===== src/rtl/rv_ifetch_unit.sv =====
// Instruction fetch unit: fetch PC, in-order imem requests, response FIFO toward decode, redirect flush.
// Optional misaligned-redirect trap enabled by RV_IFETCH_MISALIGN_CHK_EN.
module rv_ifetch_unit #(
  parameter int unsigned           ADDR_WIDTH = 32,
  parameter int unsigned           DATA_WIDTH = 32,
  parameter logic [ADDR_WIDTH-1:0] RESET_PC   = '0,
  parameter int unsigned           FIFO_DEPTH = 2
) (
  input  logic                  clk,
  input  logic                  rst_n,
  input  logic                  redirect_valid,
  input  logic [ADDR_WIDTH-1:0] redirect_pc,
  output logic                  imem_req_valid,
  input  logic                  imem_req_ready,
  output logic [ADDR_WIDTH-1:0] imem_req_addr,
  input  logic                  imem_rsp_valid,
  input  logic [DATA_WIDTH-1:0] imem_rsp_data,
  output logic                  if_valid,
  input  logic                  if_ready,
  output logic [ADDR_WIDTH-1:0] if_pc,
  output logic [DATA_WIDTH-1:0] if_instr,
  output logic                  if_misalign
);

  localparam int unsigned PTR_W = (FIFO_DEPTH > 1) ? $clog2(FIFO_DEPTH) : 1;
  localparam int unsigned CNT_W = $clog2(FIFO_DEPTH + 1);
  localparam int unsigned SUM_W = CNT_W + 1;

  localparam logic [1:0] ST_RESET = 2'd0;
  localparam logic [1:0] ST_FETCH = 2'd1;
`ifdef RV_IFETCH_MISALIGN_CHK_EN
  localparam logic [1:0] ST_HALT  = 2'd2;
`endif

  logic [1:0]            state_q, state_d;
  logic [ADDR_WIDTH-1:0] fetch_pc_q, fetch_pc_d;
  logic [CNT_W-1:0]      out_q, out_d, drop_q, drop_d, cnt_q, cnt_d, out_after;
  logic [PTR_W-1:0]      rd_q, rd_d, wr_q, wr_d, pcq_rd_q, pcq_rd_d, pcq_wr_q, pcq_wr_d;
  logic [ADDR_WIDTH-1:0] pc_mem_q    [FIFO_DEPTH];
  logic [DATA_WIDTH-1:0] instr_mem_q [FIFO_DEPTH];
  logic [ADDR_WIDTH-1:0] pcq_mem_q   [FIFO_DEPTH];
  logic [SUM_W-1:0]      occ;
  logic                  req_accept, pop, push;
  logic [ADDR_WIDTH-1:0] push_pc;
  logic [DATA_WIDTH-1:0] push_instr;
`ifdef RV_IFETCH_MISALIGN_CHK_EN
  logic                  mis_mem_q [FIFO_DEPTH];
  logic                  tag_q, tag_d, push_mis;
`endif

  assign if_valid       = (cnt_q != '0);
  assign if_pc          = pc_mem_q[rd_q];
  assign if_instr       = instr_mem_q[rd_q];
  assign imem_req_addr  = fetch_pc_q;
  assign pop            = if_valid && if_ready;
  // An entry popped this cycle frees its slot, which keeps single-cycle memory at full rate.
  assign occ            = SUM_W'(out_q) + SUM_W'(cnt_q) - SUM_W'(pop);
  assign imem_req_valid = (state_q == ST_FETCH) && !redirect_valid && (occ < SUM_W'(FIFO_DEPTH));
  assign req_accept     = imem_req_valid && imem_req_ready;
  assign out_after      = out_q + CNT_W'(req_accept) - CNT_W'(imem_rsp_valid);
`ifdef RV_IFETCH_MISALIGN_CHK_EN
  assign if_misalign    = mis_mem_q[rd_q];
`else
  assign if_misalign    = 1'b0;
`endif

  // Next-state: FSM, counters, pointers and flush
  always_comb begin
    state_d    = state_q;
    fetch_pc_d = fetch_pc_q;
    out_d      = out_after;
    drop_d     = drop_q;
    cnt_d      = cnt_q;
    rd_d       = rd_q;
    wr_d       = wr_q;
    pcq_rd_d   = pcq_rd_q;
    pcq_wr_d   = pcq_wr_q;
    push       = 1'b0;
    push_pc    = pcq_mem_q[pcq_rd_q];
    push_instr = imem_rsp_data;
`ifdef RV_IFETCH_MISALIGN_CHK_EN
    tag_d      = tag_q;
    push_mis   = 1'b0;
`endif

    if (state_q == ST_RESET) state_d = ST_FETCH;

    if (req_accept) begin
      fetch_pc_d = fetch_pc_q + ADDR_WIDTH'(4);
      pcq_wr_d   = pcq_wr_q + PTR_W'(1);
    end

    if (imem_rsp_valid) begin
      if (drop_q != '0) begin
        drop_d = drop_q - CNT_W'(1);
      end else begin
        pcq_rd_d = pcq_rd_q + PTR_W'(1);
        push     = 1'b1;
      end
    end

`ifdef RV_IFETCH_MISALIGN_CHK_EN
    // Trap entry posts only after every stale response has drained.
    if ((state_q == ST_HALT) && tag_q && (drop_q == '0) && !imem_rsp_valid) begin
      push       = 1'b1;
      push_pc    = fetch_pc_q;
      push_instr = '0;
      push_mis   = 1'b1;
      tag_d      = 1'b0;
    end
`endif

    if (push) wr_d = wr_q + PTR_W'(1);
    if (pop)  rd_d = rd_q + PTR_W'(1);
    cnt_d = cnt_q + CNT_W'(push) - CNT_W'(pop);

    if (redirect_valid) begin
      fetch_pc_d = redirect_pc;
      drop_d     = out_after;
      cnt_d      = '0;
      rd_d       = '0;
      wr_d       = '0;
      pcq_rd_d   = '0;
      pcq_wr_d   = '0;
      push       = 1'b0;
`ifdef RV_IFETCH_MISALIGN_CHK_EN
      if (redirect_pc[1:0] != 2'b00) begin
        state_d = ST_HALT;
        tag_d   = 1'b1;
      end else begin
        state_d = ST_FETCH;
        tag_d   = 1'b0;
      end
`endif
    end
  end

  // State and buffer registers
  always_ff @(posedge clk or negedge rst_n) begin
    if (!rst_n) begin
      state_q    <= ST_RESET;
      fetch_pc_q <= RESET_PC;
      out_q      <= '0;
      drop_q     <= '0;
      cnt_q      <= '0;
      rd_q       <= '0;
      wr_q       <= '0;
      pcq_rd_q   <= '0;
      pcq_wr_q   <= '0;
      for (int i = 0; i < int'(FIFO_DEPTH); i++) begin
        pc_mem_q[i]    <= '0;
        instr_mem_q[i] <= '0;
        pcq_mem_q[i]   <= '0;
`ifdef RV_IFETCH_MISALIGN_CHK_EN
        mis_mem_q[i]   <= 1'b0;
`endif
      end
`ifdef RV_IFETCH_MISALIGN_CHK_EN
      tag_q      <= 1'b0;
`endif
    end else begin
      state_q    <= state_d;
      fetch_pc_q <= fetch_pc_d;
      out_q      <= out_d;
      drop_q     <= drop_d;
      cnt_q      <= cnt_d;
      rd_q       <= rd_d;
      wr_q       <= wr_d;
      pcq_rd_q   <= pcq_rd_d;
      pcq_wr_q   <= pcq_wr_d;
      if (req_accept) pcq_mem_q[pcq_wr_q] <= imem_req_addr;
      if (push) begin
        pc_mem_q[wr_q]    <= push_pc;
        instr_mem_q[wr_q] <= push_instr;
`ifdef RV_IFETCH_MISALIGN_CHK_EN
        mis_mem_q[wr_q]   <= push_mis;
`endif
      end
`ifdef RV_IFETCH_MISALIGN_CHK_EN
      tag_q      <= tag_d;
`endif
    end
  end

endmodule


===== config.mk =====
export PLATFORM = asap7
export DESIGN_NAME = rv_ifetch_unit
export DESIGN_NICKNAME = d
export VERILOG_FILES = /design/src/rtl/rv_ifetch_unit.sv
export SDC_FILE = /design/constraint.sdc
export NUM_CORES = 1
export LEC_CHECK = 0
export BUFFER_PORTS_ARGS = -buffer_cell BUFx4_ASAP7_75t_R
export CORE_MARGIN = 1.2
export CORE_UTILIZATION = 50
export CORNER = TC
export CTS_BUF_LIST = BUFx8_ASAP7_75t_R
export DETAILED_ROUTE_END_ITERATION = 10
export PLACE_DENSITY_LB_ADDON = 0.08
export SYNTH_ARGS = -nofsm -noshare
export SYNTH_HDL_FRONTEND = slang
export SYNTH_SLANG_ARGS = --single-unit
export TNS_END_PERCENT = 50

===== constraint.sdc =====
# times in ps, capacitances in fF
create_clock -name clk -period 890 [get_ports clk]
set_input_delay 133.5 -clock clk [delete_from_list [all_inputs] [get_ports clk]]
set_output_delay 133.5 -clock clk [all_outputs]
set_load 2 [all_outputs]

=== After elaboration in Yosys (flattened, before gate mapping) ===
Index checks and enable logic that the tools add are counted.

* Add/subtract/negate cells: 12
* $lt $le $gt $ge: 7
* Equality and inequality tests: 1
* Muxes and demuxes: 34
* Bitwise logic cells: 4
* Reductions and logical operators: 17

{| class="wikitable"
|+ Operators with widths
! operator !! number
|-
| $mux W32 || 13
|-
| $bwmux W64 || 3
|-
| $demux W32 S1 || 2
|-
| $add A32 B3 Y32 const B || 1
|-
| $reduce_bool A2 Y1 || 7
|-
| $mux W1 || 12
|-
| $ge A2 B2 Y1 const B || 4
|-
| $mux W2 || 4
|-
| $not A1 Y2 || 4
|-
| $logic_and A1 B1 Y1 || 6
|-
| $add A1 B1 Y1 const B || 4
|-
| $add A2 B1 Y2 || 2
|-
| $lt A2 B1 Y1 const B || 2
|-
| $reduce_and A2 Y1 || 2
|-
| $sub A2 B1 Y2 || 2
|-
| $add A2 B2 Y3 || 1
|-
| $lt A3 B2 Y1 const B || 1
|-
| $sub A3 B1 Y3 || 1
|-
| $logic_not A2 Y1 || 1
|-
| $ne A2 B2 Y1 const B || 1
|-
| $sub A2 B1 Y2 const B || 1
|-
| $logic_not A1 Y1 || 1
|}

* Register bits: 235
* Output and inout port bits: 99
* Word-level logic and storage cells: 90

=== Logic depth before layout (Yosys ltp) ===
Gate-level depths: netlist of the first run.

* Word-level depth: 9
* Gate-level depth with buffers: 8
* Gate-level depth less buffers: 5

=== Least setup slack after synthesis of the first run ===
No wires, ideal clock.

* Kind: input to output
* Start point: input port if_ready
* End point: output port imem_req_valid
* Arrival: 285.8 ps
* Required time: 756.5 ps
* Slack: 470.7 ps
* Stages on the path: 5
* Buffers on the path: 2
* Path through: BUFx2 > NAND2x1 > OA21x2 > BUFx2 > AND4x1

* Word-level cells in the longest chain between the ends: 4

{| class="wikitable"
|+ RTL lines
! item !! line !! RTL
|-
| from (decl) || 19 || <nowiki>input logic if_ready,</nowiki>
|-
| $logic_and A1 B1 Y1 || 55 || <nowiki>assign pop = if_valid && if_ready;</nowiki>
|-
| $sub A3 B1 Y3 || 57 || <nowiki>assign occ = SUM_W'(out_q) + SUM_W'(cnt_q) - SUM_W'(pop);</nowiki>
|-
| $lt A3 B2 Y1 || 58 || <nowiki>assign imem_req_valid = (state_q == ST_FETCH) && !redirect_valid && (occ < SUM_W'(FIFO_DEPTH));</nowiki>
|-
| $logic_and A1 B1 Y1 || 58 ||
|-
| to (decl) || 13 || <nowiki>output logic imem_req_valid,</nowiki>
|}

Every way passes these cells.

=== Worst setup path in the final report of the first run ===
* Start point: register rd_q
* End point: output port if_pc[12]

* Word-level cells in the longest chain between the ends: 4

{| class="wikitable"
|+ RTL lines
! item !! line !! RTL
|-
| from (decl) || 38 || <nowiki>logic [PTR_W-1:0] rd_q, rd_d, wr_q, wr_d, pcq_rd_q, pcq_rd_d, pcq_wr_q, pcq_wr_d;</nowiki>
|-
| from (signal assigned) || 167 || <nowiki>rd_q <= rd_d;</nowiki>
|-
| $not A1 Y2 (implied by the code) || 52 || <nowiki>assign if_pc = pc_mem_q[rd_q];</nowiki>
|-
| $mux W32 (implied by the code) (3 in a row) || 52 ||
|-
| to (decl) || 20 || <nowiki>output logic [ADDR_WIDTH-1:0] if_pc,</nowiki>
|}

Every way passes these cells. The select of a mux whose other input is x is not followed.

==> results of run 1 <==
-- cell type report --
cell class | instances | area, µm² | share of cell area
sequential | 235 | 89.08 | 0.4270
multi-input combinational | 779 | 73.67 | 0.3532
timing repair buffer | 175 | 18.14 | 0.08694
tie | 237 | 10.37 | 0.04969
clock buffer | 37 | 6.474 | 0.03103
inverter | 141 | 6.167 | 0.02956
tap | 136 | 3.966 | 0.01901
clock inverter | 15 | 0.7436 | 0.003564
-- critical path, stage by stage (launching register included) --
cell and delay [ps]:
DFFASRHQNx1 62, BUFx10 39, NAND2x1 64, OA21x2 32
BUFx4 28
-- cell usage in the layout (no fill, tap or decap), types with 12 or more instances in the layout --
| cell type | synthesis | layout |
|---|---|---|
| NAND2x1 | 169 | 169 |
| BUFx4 | 0 | 166 |
| NOR2x1 | 138 | 138 |
| BUFx8 | 0 | 37 |
| AND2x2 | 22 | 22 |
| INVx1 | 141 | 153 |
| DFFASRHQNx1 | 235 | 235 |
| TIEHIx1 | 1 | 236 |
| AND3x1 | 13 | 13 |
| AO21x1 | 162 | 162 |
| AND4x1 | 12 | 12 |
| OR3x1 | 23 | 23 |
| OA21x2 | 167 | 167 |
-- metal layers --
metal | global-route usage | vias to the layer above | part of all wire
M7 | 0 | - | 0
M5 | 0.01591 | 0 | 0.023
M4 | 0.02592 | 101 | 0.11
M3 | 0.1580 | 676 | 0.43
M6 | 0 | 0 | 0
M2 | 0.2482 | 6565 | 0.43
M1 | - | 4508 | -
-- flip-flops by register name, indices dropped and copies added (netlist names), 2 cells and up --
register	cells
cnt_q	2
pcq_mem_q	64
imem_req_addr	32
pc_mem_q	64
instr_mem_q	64
drop_q	2
out_q	2
-- worst max-delay path by stage --
| stage | end | startpoint | depth (start not counted) |
|---|---|---|---|
| 2_1_floorplan | imem_req_valid | if_ready | 5 |
| 3_3_place_gp | pcq_mem_q[40] | redirect_valid | 6 |
| 3_5_place_dp | pcq_mem_q[37] | redirect_valid | 6 |
| 4_1_cts | imem_req_valid | cnt_q[0] | 4 |
| 5_1_grt | if_instr[30] | rd_q | 4 |
| 6_report | if_pc[12] | rd_q | 4 |
-- logic make-up after synthesis --
group	share of synthesized area
flip-flops	0.5077
other	0.0004985
AND/OR/NAND/NOR	0.2072
AO/OA/AOI/OAI	0.2025
XOR/XNOR	0.01014
buffers and inverters	0.07196
-- power by group --
part           switching (µW)  internal, µW  leakage (µW)
clock network             110           143       0.00937
registers                 102           488        0.0415
logic                     253           348        0.0857
-- stage by stage --
step	std cells	hold slack, ps	area (µm²)
detailed placement	1703	71.02	201.4
global placement	1703	70.51	201.4
finish	1755	50.44	208.6
CTS	1755	59.55	208.6
floorplan	1478	68.96	185.7
global route	1755	51.97	208.6
==> reports/qor.txt, run 1 <==
Synth Register Bits: 235
Syn_area_per_cell: 0.1412 µm²
Post-Route Utilization: 0.6081
Final wirelength: 3.417 mm
Synth top area share: 0.5077
Grt ovf: 0
Share of cells above drive strength 1: 0.2662
Reg2reg end: pcq_mem_q[37]
Commonest cells post-synth: 235 x DFFASRHQNx1, 169 x NAND2x1, 167 x OA21x2, 162 x AO21x1, 141 x INVx1
Synth Instances: 1243
Max-slew headroom: -0.2534
Cell with the most instances after synthesis: DFFASRHQNx1
Peak VDD IR: 0.001763 V
PwrDens: 6929 nW/µm²
RSZ-0062 raised after global routing: no
Vias per cell: 6.752
All-Layer GR Usage: 0.09044
M4 Wirelength: 382 µm
Vias: 11850
Worst skew pair latency: 83 ps
Violated checks: slew limit
Peak Freq: 1774 MHz
Setup violations, final: 0
Final min period: 563.6 ps
# Max-Cap Violations: 0
DIE AREA: 446.6 µm²
Die H: 21.13 µm
Die span in x: 21.13 µm
Largest net degree at the start of global routing: 146
Layout net count: 1667
YS warnings: 1
Reg clk slew, reported paths: 15 ps
Crit path launch type: register
Count of buffers from port buffering: 167
Area delta synth->final: 18.89%
ANT cells: 0
Hold Path Class: primary input to async pin
Synth unique cells: 31
Crit Path Max Fanout: 130
Post-CTS Setup Repair Bufs: 0
Core Footprint: 343.0 µm²
Worst Clk Skew: 5.739 ps
CTS Buffer Depth: 3
Leakage power: 0.1366 µW
PnR worst setup slack: 326.4 ps
Final Hold Violating Endpoints: 0
FILL cells: 1951
Period utilization: 0.6333
Io pins: 169
Ys flop type: DFFASRHQNx1
Post-Place Setup Slack: 356.5 ps
WL M3: 1.482 mm
CTS tree: built
Pwr Total: 1445 µW
First-pass GRT wire length: 5.475 mm
Slew Limit Fails: 133
Initial drt markers: 376
R2R depth: 6
Worst R2R Start: cnt_q[0]
Gp weighted congestion: 0.5501
Initial Util: 0.5115
Synth top area cells: DFFASRHQNx1 51%, OA21x2 9.7%, NAND2x1 8.4%, AO21x1 8.1%, NOR2x1 6.9%
R2R Setup Slk: 427 ps
First drt pass iteration count: 4
CTS Buf Count: 28
Hold_buf cts: 0
Dpl hpwl: 2.261 mm
Remaining DRCs: 0
Cell taking the most area after synthesis: DFFASRHQNx1
Crit path capture type: output port
Routed Antenna Nets: 0
Sequential area share after synthesis: 0.5077
CTS Root Cell: BUFx8
M2 Routed Length: 1.471 mm
Async SR Flop Fraction: 1.000
Post-Synthesis Cell Area: 175.5 µm²
Wirelength per Cell: 1.947 µm
WS Path Type: register to output port
WP data required: 757 ps
Post-Route Setup TNS: 0 ps
H-tree depth: 1
Sink Count: 235
Vias in the first global route: 10340
Worst Tran Pin Value: 401.1 ps
Data arrival, critical path: 430 ps
CTS resizes: 0
Outcome: complete, but fails checks
Number of core rows: 68
(Power assumes the default switching activity.)
==> run 2: changes to the inputs <==
ABC_AREA = 1   (was default)
clock period = 460 ps   (was 890 ps; I/O delays follow)
==> reports/qor.txt, run 2 <==
R2R Setup Slk: 78 ps (was 427 ps)
First-pass GRT wire length: 5.661 mm (was 5.475 mm)
Grt ovf: 0 (unchanged)
Placed insts: 1728 (was 1703)
Global route hottest layer: M2 (unchanged)
Remaining DRCs: 0 (unchanged)
H-tree depth: 1 (unchanged)
M2 Routed Length: 1.470 mm (was 1.471 mm)
Commonest cells post-synth: 235 x DFFASRHQNx1, 211 x AO21x1, 196 x NOR2x1, 124 x INVx1, 92 x NAND2x1 (was 235 x DFFASRHQNx1, 169 x NAND2x1, 167 x OA21x2, 162 x AO21x1, 141 x INVx1)
Largest net degree at the start of global routing: 106 (was 146)
PwrDens: 13380 nW/µm² (was 6929 nW/µm²)
Reg clk slew, reported paths: 16 ps (was 15 ps)
Outcome: finished, final reports clean (was complete, but fails checks)
First drt pass iteration count: 4 (unchanged)
Crit path capture type: output port (unchanged)
XOR/XNOR Fraction of Synth Area: 0.01254 (was 0.01014)
Worst Clk Skew: 5.379 ps (was 5.739 ps)
ANT cells: 0 (unchanged)
CTS tree: built (unchanged)
Compound-cell area share of the yosys netlist: 0.2090 (was 0.2025)
Vias: 11880 (was 11850)
Initial drt markers: 270 (was 376)
Hold Path Class: primary input to async pin (unchanged)
Slew Limit Fails: 0 (was 133)
Crit Path Max Fanout: 105 (was 130)
Data arrival, critical path: 366 ps (was 430 ps)
CTS Buffer Depth: 3 (unchanged)
Ys flop type: DFFASRHQNx1 (unchanged)
Wirelength per Cell: 1.980 µm (was 1.947 µm)
Synth top area cells: DFFASRHQNx1 50%, AO21x1 10%, NOR2x1 9.6%, NAND2x1 4.5%, AND2x2 4.1% (was DFFASRHQNx1 51%, OA21x2 9.7%, NAND2x1 8.4%, AO21x1 8.1%, NOR2x1 6.9%)
Synth Register Bits: 235 (unchanged)
M2 Track Usage GR: 0.2492 (was 0.2482)
Post-Route Setup TNS: 0 ps (unchanged)
Crit path launch type: register (unchanged)
Synth top area share: 0.4974 (was 0.5077)
Non-Filler Instances: 1778 (was 1755)
Max incr delay on CP: 63 ps (was 64 ps)
WL M3: 1.582 mm (was 1.482 mm)
YS warnings: 1 (unchanged)
Setup violations, final: 0 (unchanged)
Post-synthesis simple-gate area fraction: 0.2110 (was 0.2072)
Async SR Flop Fraction: 1.000 (unchanged)
Peak Freq: 2301 MHz
Vias per cell: 6.679 (was 6.752)
R2R depth: 9 (was 6)
# Max-Cap Violations: 0 (unchanged)
Critical-path top delay cell: DFFASRHQNx1 (was NAND2x1)
CTS Root Cell: BUFx8 (unchanged)
Largest family of logic cells by synthesized area: simple AND/OR/NAND/NOR gates (unchanged)
Peak VDD IR: 0.003934 V (was 0.001763 V)
Worst skew pair latency: 83 ps (about the same)
DIE AREA: 454.8 µm² (was 446.6 µm²)
Cell taking the most area after synthesis: DFFASRHQNx1 (unchanged)
Max-slew headroom: 0.09526 (was -0.2534)
Vias in the first global route: 10720 (was 10340)
Post-Synthesis Cell Area: 179.1 µm² (was 175.5 µm²)
Core Footprint: 351.1 µm² (was 343.0 µm²)
Sequential area share after synthesis: 0.4974 (was 0.5077)
WS Path Type: register to output port (unchanged)
All-Layer GR Usage: 0.09366 (was 0.09044)
Post-route cell area: 212.9 µm² (was 208.6 µm²)
Most frequent cells in the layout: 236 x TIEHIx1, 235 x DFFASRHQNx1, 211 x AO21x1 (was 236 x TIEHIx1, 235 x DFFASRHQNx1, 169 x NAND2x1)
Sink Count: 235 (unchanged)
Cell with the most instances after synthesis: DFFASRHQNx1 (unchanged)
Share of cells above drive strength 1: 0.2457 (was 0.2662)
Pwr Total: 2847 µW (was 1445 µW)
Largest registers: instr_mem_q: 64 flops, pc_mem_q: 64 flops, pcq_mem_q: 64 flops (unchanged)
Io pins: 169 (unchanged)
Final wirelength: 3.520 mm (was 3.417 mm)
CTS Buf Count: 28 (unchanged)
WP data required: 391 ps (was 757 ps)
Final min period: 434.5 ps
Grt M3 use: 0.1714 (was 0.1580)
Worst Tran Pin Value: 289.5 ps (was 401.1 ps)
RSZ-0062 raised after global routing: no (unchanged)
Gp weighted congestion: 0.5697 (was 0.5501)
Cell area after placement: 205.9 µm² (was 201.4 µm²)
M4 Wirelength: 350 µm (was 382 µm)
GRT M4 Usage: 0.02230 (was 0.02592)
Die span in x: 21.33 µm (was 21.13 µm)
Reg2reg end: imem_req_addr[17] (was pcq_mem_q[37])
Period utilization: 0.9447
Initial Util: 0.5101 (was 0.5115)
Worst path cell trace: BUFx6f > NOR2x1 > AO21x1 > BUFx4 (was BUFx10 > NAND2x1 > OA21x2 > BUFx4)
Adder-Cell Fraction of Synth Area: 0 (unchanged)
Final Hold Violating Endpoints: 0 (unchanged)
Layout net count: 1692 (was 1667)
Leading cell type in the layout, fill and taps excluded: TIEHIx1 (unchanged)
Die H: 21.33 µm (was 21.13 µm)
Syn_area_per_cell: 0.1437 µm² (was 0.1412 µm²)
Leakage power: 0.1482 µW (was 0.1366 µW)
Synth Instances: 1246 (was 1243)
Dpl hpwl: 2.426 mm (was 2.261 mm)
CTS resizes: 0 (unchanged)
Synth unique cells: 34 (was 31)
Routed Antenna Nets: 0 (unchanged)
Area delta synth->final: 18.85% (was 18.89%)
Number of core rows: 69 (was 68)
Count of buffers from port buffering: 167 (unchanged)
Hold slack: 11.66 ps (was 50.44 ps)
Worst R2R Start: cnt_q[0] (unchanged)
## run 2: changes by cell type in the layout (fill, tap and decap cells not counted), moves of 33 or more
cell	before	now
AND2x2	22	84
NOR2x1	138	196
NAND2x1	169	92
AO21x1	162	211
OA21x2	167	67
OAI21x1	3	36
AOI21x1	2	40
## run 2: what timing repair did
item,in CTS,in global routing
setup buffers,0,0
setup endpoints to repair,0,0
endpoints found under the hold margin,14,3
hold buffers,1,1
## run 2: critical path, delay by kind of cell, from the launching register on
kind            cells  cell delay [ps]
compound gates      1               31
buf+inv             2               72
flops               1               63
simple gates        1               41
## run 2: cell families after synthesis
| logic type | after synthesis |
|---|---|
| AND/OR/NAND/NOR | 414 |
| AO/OA/AOI/OAI | 377 |
| flip-flops | 235 |
| buffers and inverters | 204 |
| XOR/XNOR | 14 |
| other | 2 |
## run 2: cell type report
cell class,instances,area [µm²]
flip-flops and latches,235,89.08
clock buffers,36,6.299
inverters,129,5.788
tie cells,237,10.37
multi-input cells,805,77.46
fillers,1948,138.2
repair buffers,186,19.30
clock inverters,12,0.5395
well taps,138,4.024
## run 2: worst max-delay path by stage
stage / startpoint / end / slack (ps) / depth (start not counted)
after floorplan: redirect_valid / pcq_mem_q[51] / 160 / 10
after global placement: redirect_valid / imem_req_addr[17] / 69 / 10
after detailed placement: redirect_valid / imem_req_addr[17] / 65 / 10
after CTS: rd_q / if_pc[20] / 44 / 4
after global routing: rd_q / if_pc[12] / 17 / 4
final: rd_q / if_pc[12] / 25 / 4
## run 2: metal layers
metal,vias to the layer above,part of all wire
M1,4504,-
M2,6621,0.42
M3,629,0.45
M4,121,0.099
M5,0,0.033
M6,0,0
M7,-,0
## run 2: power breakdown
group	total [µW]	leakage (µW)	switching, µW	internal, µW
registers	1140	0.0436	182	963
clock network	475	0.00893	207	268
logic	1230	0.0956	560	668
total	2850	0.148	949	1900
## run 2: metrics by stage
step,setup slack [ps],utilization
CTS,44.00,0.6061
detailed placement,65.38,0.5864
finish,25.45,0.6063
floorplan,160.3,-
global placement,69.19,0.5864
global route,17.13,0.6063
==> run 3: changes to the inputs <==
ABC_AREA = default   (was 1)
==> reports/qor.txt, run 3 (same netlist as run 1, synthesis figures left out) <==
Reg2reg end: imem_req_addr[31] (was imem_req_addr[17])
Core Footprint: 343.0 µm² (was 351.1 µm²)
Period utilization: 0.9062 (was 0.9447)
First drt pass iteration count: 4 (unchanged)
CTS Buf Count: 29 (was 28)
CTS Buffer Depth: 3 (unchanged)
Slew Limit Fails: 0 (unchanged)
Crit path launch type: register (unchanged)
Number of core rows: 68 (was 69)
Top Layer Used: M5 (unchanged)
Vias per cell: 6.726 (was 6.679)
Grt ovf: 0 (unchanged)
WS Path Type: register to output port (unchanged)
PwrDens: 13320 nW/µm² (was 13380 nW/µm²)
Share of cells above drive strength 1: 0.2735 (was 0.2457)
RSZ-0062 raised after global routing: no (unchanged)
Int Pwr: 1896 µW (was 1899 µW)
R2R depth: 5 (was 9)
Leakage power: 0.1400 µW (was 0.1482 µW)
CTS Root Cell: BUFx8 (unchanged)
Layout net count: 1682 (was 1692)
ANT cells: 0 (unchanged)
Seq pwr share: 0.409 (was 0.402)
Reg clk slew, reported paths: 16 ps (about the same)
Crit path capture type: output port (unchanged)
Pwr Total: 2799 µW (was 2847 µW)
Worst Clk Skew: 6.445 ps (was 5.379 ps)
M4 Wirelength: 361 µm (was 350 µm)
Largest net degree at the start of global routing: 77 (was 106)
Worst Tran Pin Value: 197.7 ps (was 289.5 ps)
Final min period: 416.9 ps (was 434.5 ps)
Logic pwr share: 0.417 (was 0.431)
Peak VDD IR: 0.004108 V (was 0.003934 V)
Post-Route Setup TNS: 0 ps (unchanged)
WL M3: 1.504 mm (was 1.582 mm)
Final wirelength: 3.417 mm (was 3.520 mm)
All-Layer GR Usage: 0.09079 (was 0.09366)
Post-route cell area: 210.2 µm² (was 212.9 µm²)
Sw frac: 0.3224 (was 0.3331)
Clk pwr share: 0.175 (was 0.167)
# Max-Cap Violations: 0 (unchanged)
Remaining DRCs: 0 (unchanged)
Hold Path Cell Cnt: 2
Hold path endpoint: instr_mem_q[7]
Setup violations, final: 0 (unchanged)
Data arrival, critical path: 348 ps (was 366 ps)
FILL cells: 1879 (was 1948)
Max-slew headroom: 0.3821 (was 0.09526)
First-pass GRT wire length: 5.487 mm (was 5.661 mm)
Sink Count: 235 (unchanged)
Initial Util: 0.5115 (was 0.5101)
Area delta synth->final: 19.78% (was 18.85%)
Hold Path Class: primary input to register (was primary input to async pin)
R2R Setup Slk: 100 ps (was 78 ps)
Most frequent cells in the layout: 236 x TIEHIx1, 235 x DFFASRHQNx1, 169 x NAND2x1 (was 236 x TIEHIx1, 235 x DFFASRHQNx1, 211 x AO21x1)
Worst R2R Start: imem_req_addr[2] (was cnt_q[0])
Die span in x: 21.13 µm (was 21.33 µm)
M2 Routed Length: 1.456 mm (was 1.470 mm)
Hold slack: 14.88 ps (was 11.66 ps)
Worst skew pair latency: 84 ps (was 83 ps)
Post-Route Utilization: 0.6127 (was 0.6063)
DIE AREA: 446.6 µm² (was 454.8 µm²)
Vias in the first global route: 10570 (was 10720)
WP data required: 391 ps (about the same)
Vias: 11880 (about the same)
Die H: 21.13 µm (was 21.33 µm)
Leading cell type in the layout, fill and taps excluded: TIEHIx1 (unchanged)
Crit Path Max Fanout: 52 (was 105)
Final Hold Violating Endpoints: 0 (unchanged)
Worst Hold Launch: imem_rsp_data[7]
Outcome: finished, final reports clean (unchanged)
Count of buffers from port buffering: 167 (unchanged)
Io pins: 169 (unchanged)
Wirelength per Cell: 1.934 µm (was 1.980 µm)
Cell area after placement: 202.9 µm² (was 205.9 µm²)
CTS tree: built (unchanged)
CTS resizes: 0 (unchanged)
Initial drt markers: 416 (was 270)
Peak Freq: 2399 MHz (was 2301 MHz)
Largest registers: instr_mem_q: 64 flops, pc_mem_q: 64 flops, pcq_mem_q: 64 flops (unchanged)
Gp weighted congestion: 0.5643 (was 0.5697)
Routed Antenna Nets: 0 (unchanged)
NetSw: 902.4 µW (was 948.5 µW)
Dpl hpwl: 2.375 mm (was 2.426 mm)
H-tree depth: 1 (unchanged)
run 3: layout make-up:
type | instances | area [µm²] | area share
clock inverter | 13 | 0.6415 | 0.003052
clock buffer | 37 | 6.474 | 0.03080
inverter | 141 | 6.167 | 0.02934
multi-input combinational | 779 | 73.67 | 0.3505
sequential | 235 | 89.08 | 0.4239
tap | 136 | 3.966 | 0.01887
tie | 237 | 10.37 | 0.04932
timing repair buffer | 189 | 19.80 | 0.09421
run 3: worst max path at each step:
stage	from	to	slack, ps	cells after the start
2_1_floorplan	if_ready	pcq_mem_q[35]	131	8
3_3_place_gp	redirect_valid	pcq_mem_q[35]	102	6
3_5_place_dp	redirect_valid	pcq_mem_q[6]	98	7
4_1_cts	rd_q	if_pc[2]	47	4
5_1_grt	rd_q	if_instr[28]	29	4
6_report	rd_q	if_instr[29]	43	4
run 3: power by group through the flow:
stage	Combinational (µW)	Sequential (µW)	Clock (µW)
2_1_floorplan	898	1130	0
3_3_place_gp	1160	1150	0
3_5_place_dp	1170	1160	0
4_1_cts	1180	1140	495
5_1_grt	1230	1160	517
6_report	1170	1140	489
run 3: metal layers:
metal	vias to the layer above	GRT usage
M1	4535	-
M2	6584	0.2433
M3	666	0.1604
M4	99	0.02909
M5	0	0.01680
M6	0	0
M7	-	0
run 3: repair_timing:
item	in CTS	in global routing
hold buffers	1	1
setup buffers	0	0
endpoints found under the setup margin	0	0
endpoints found under the hold margin	18	1
run 3: critical path, stage by stage (launching register included):
cell and delay [ps]:
DFFASRHQNx1 81, BUFx3 66, NAND2x1 38, OA21x2 26, BUFx4 26
run 3: metrics by stage:
stage               setup slack, ps  instances
floorplan                     131.1       1478
global placement              101.9       1715
detailed placement            97.81       1715
CTS                           47.47       1766
global route                  29.25       1767
finish                        43.14       1767
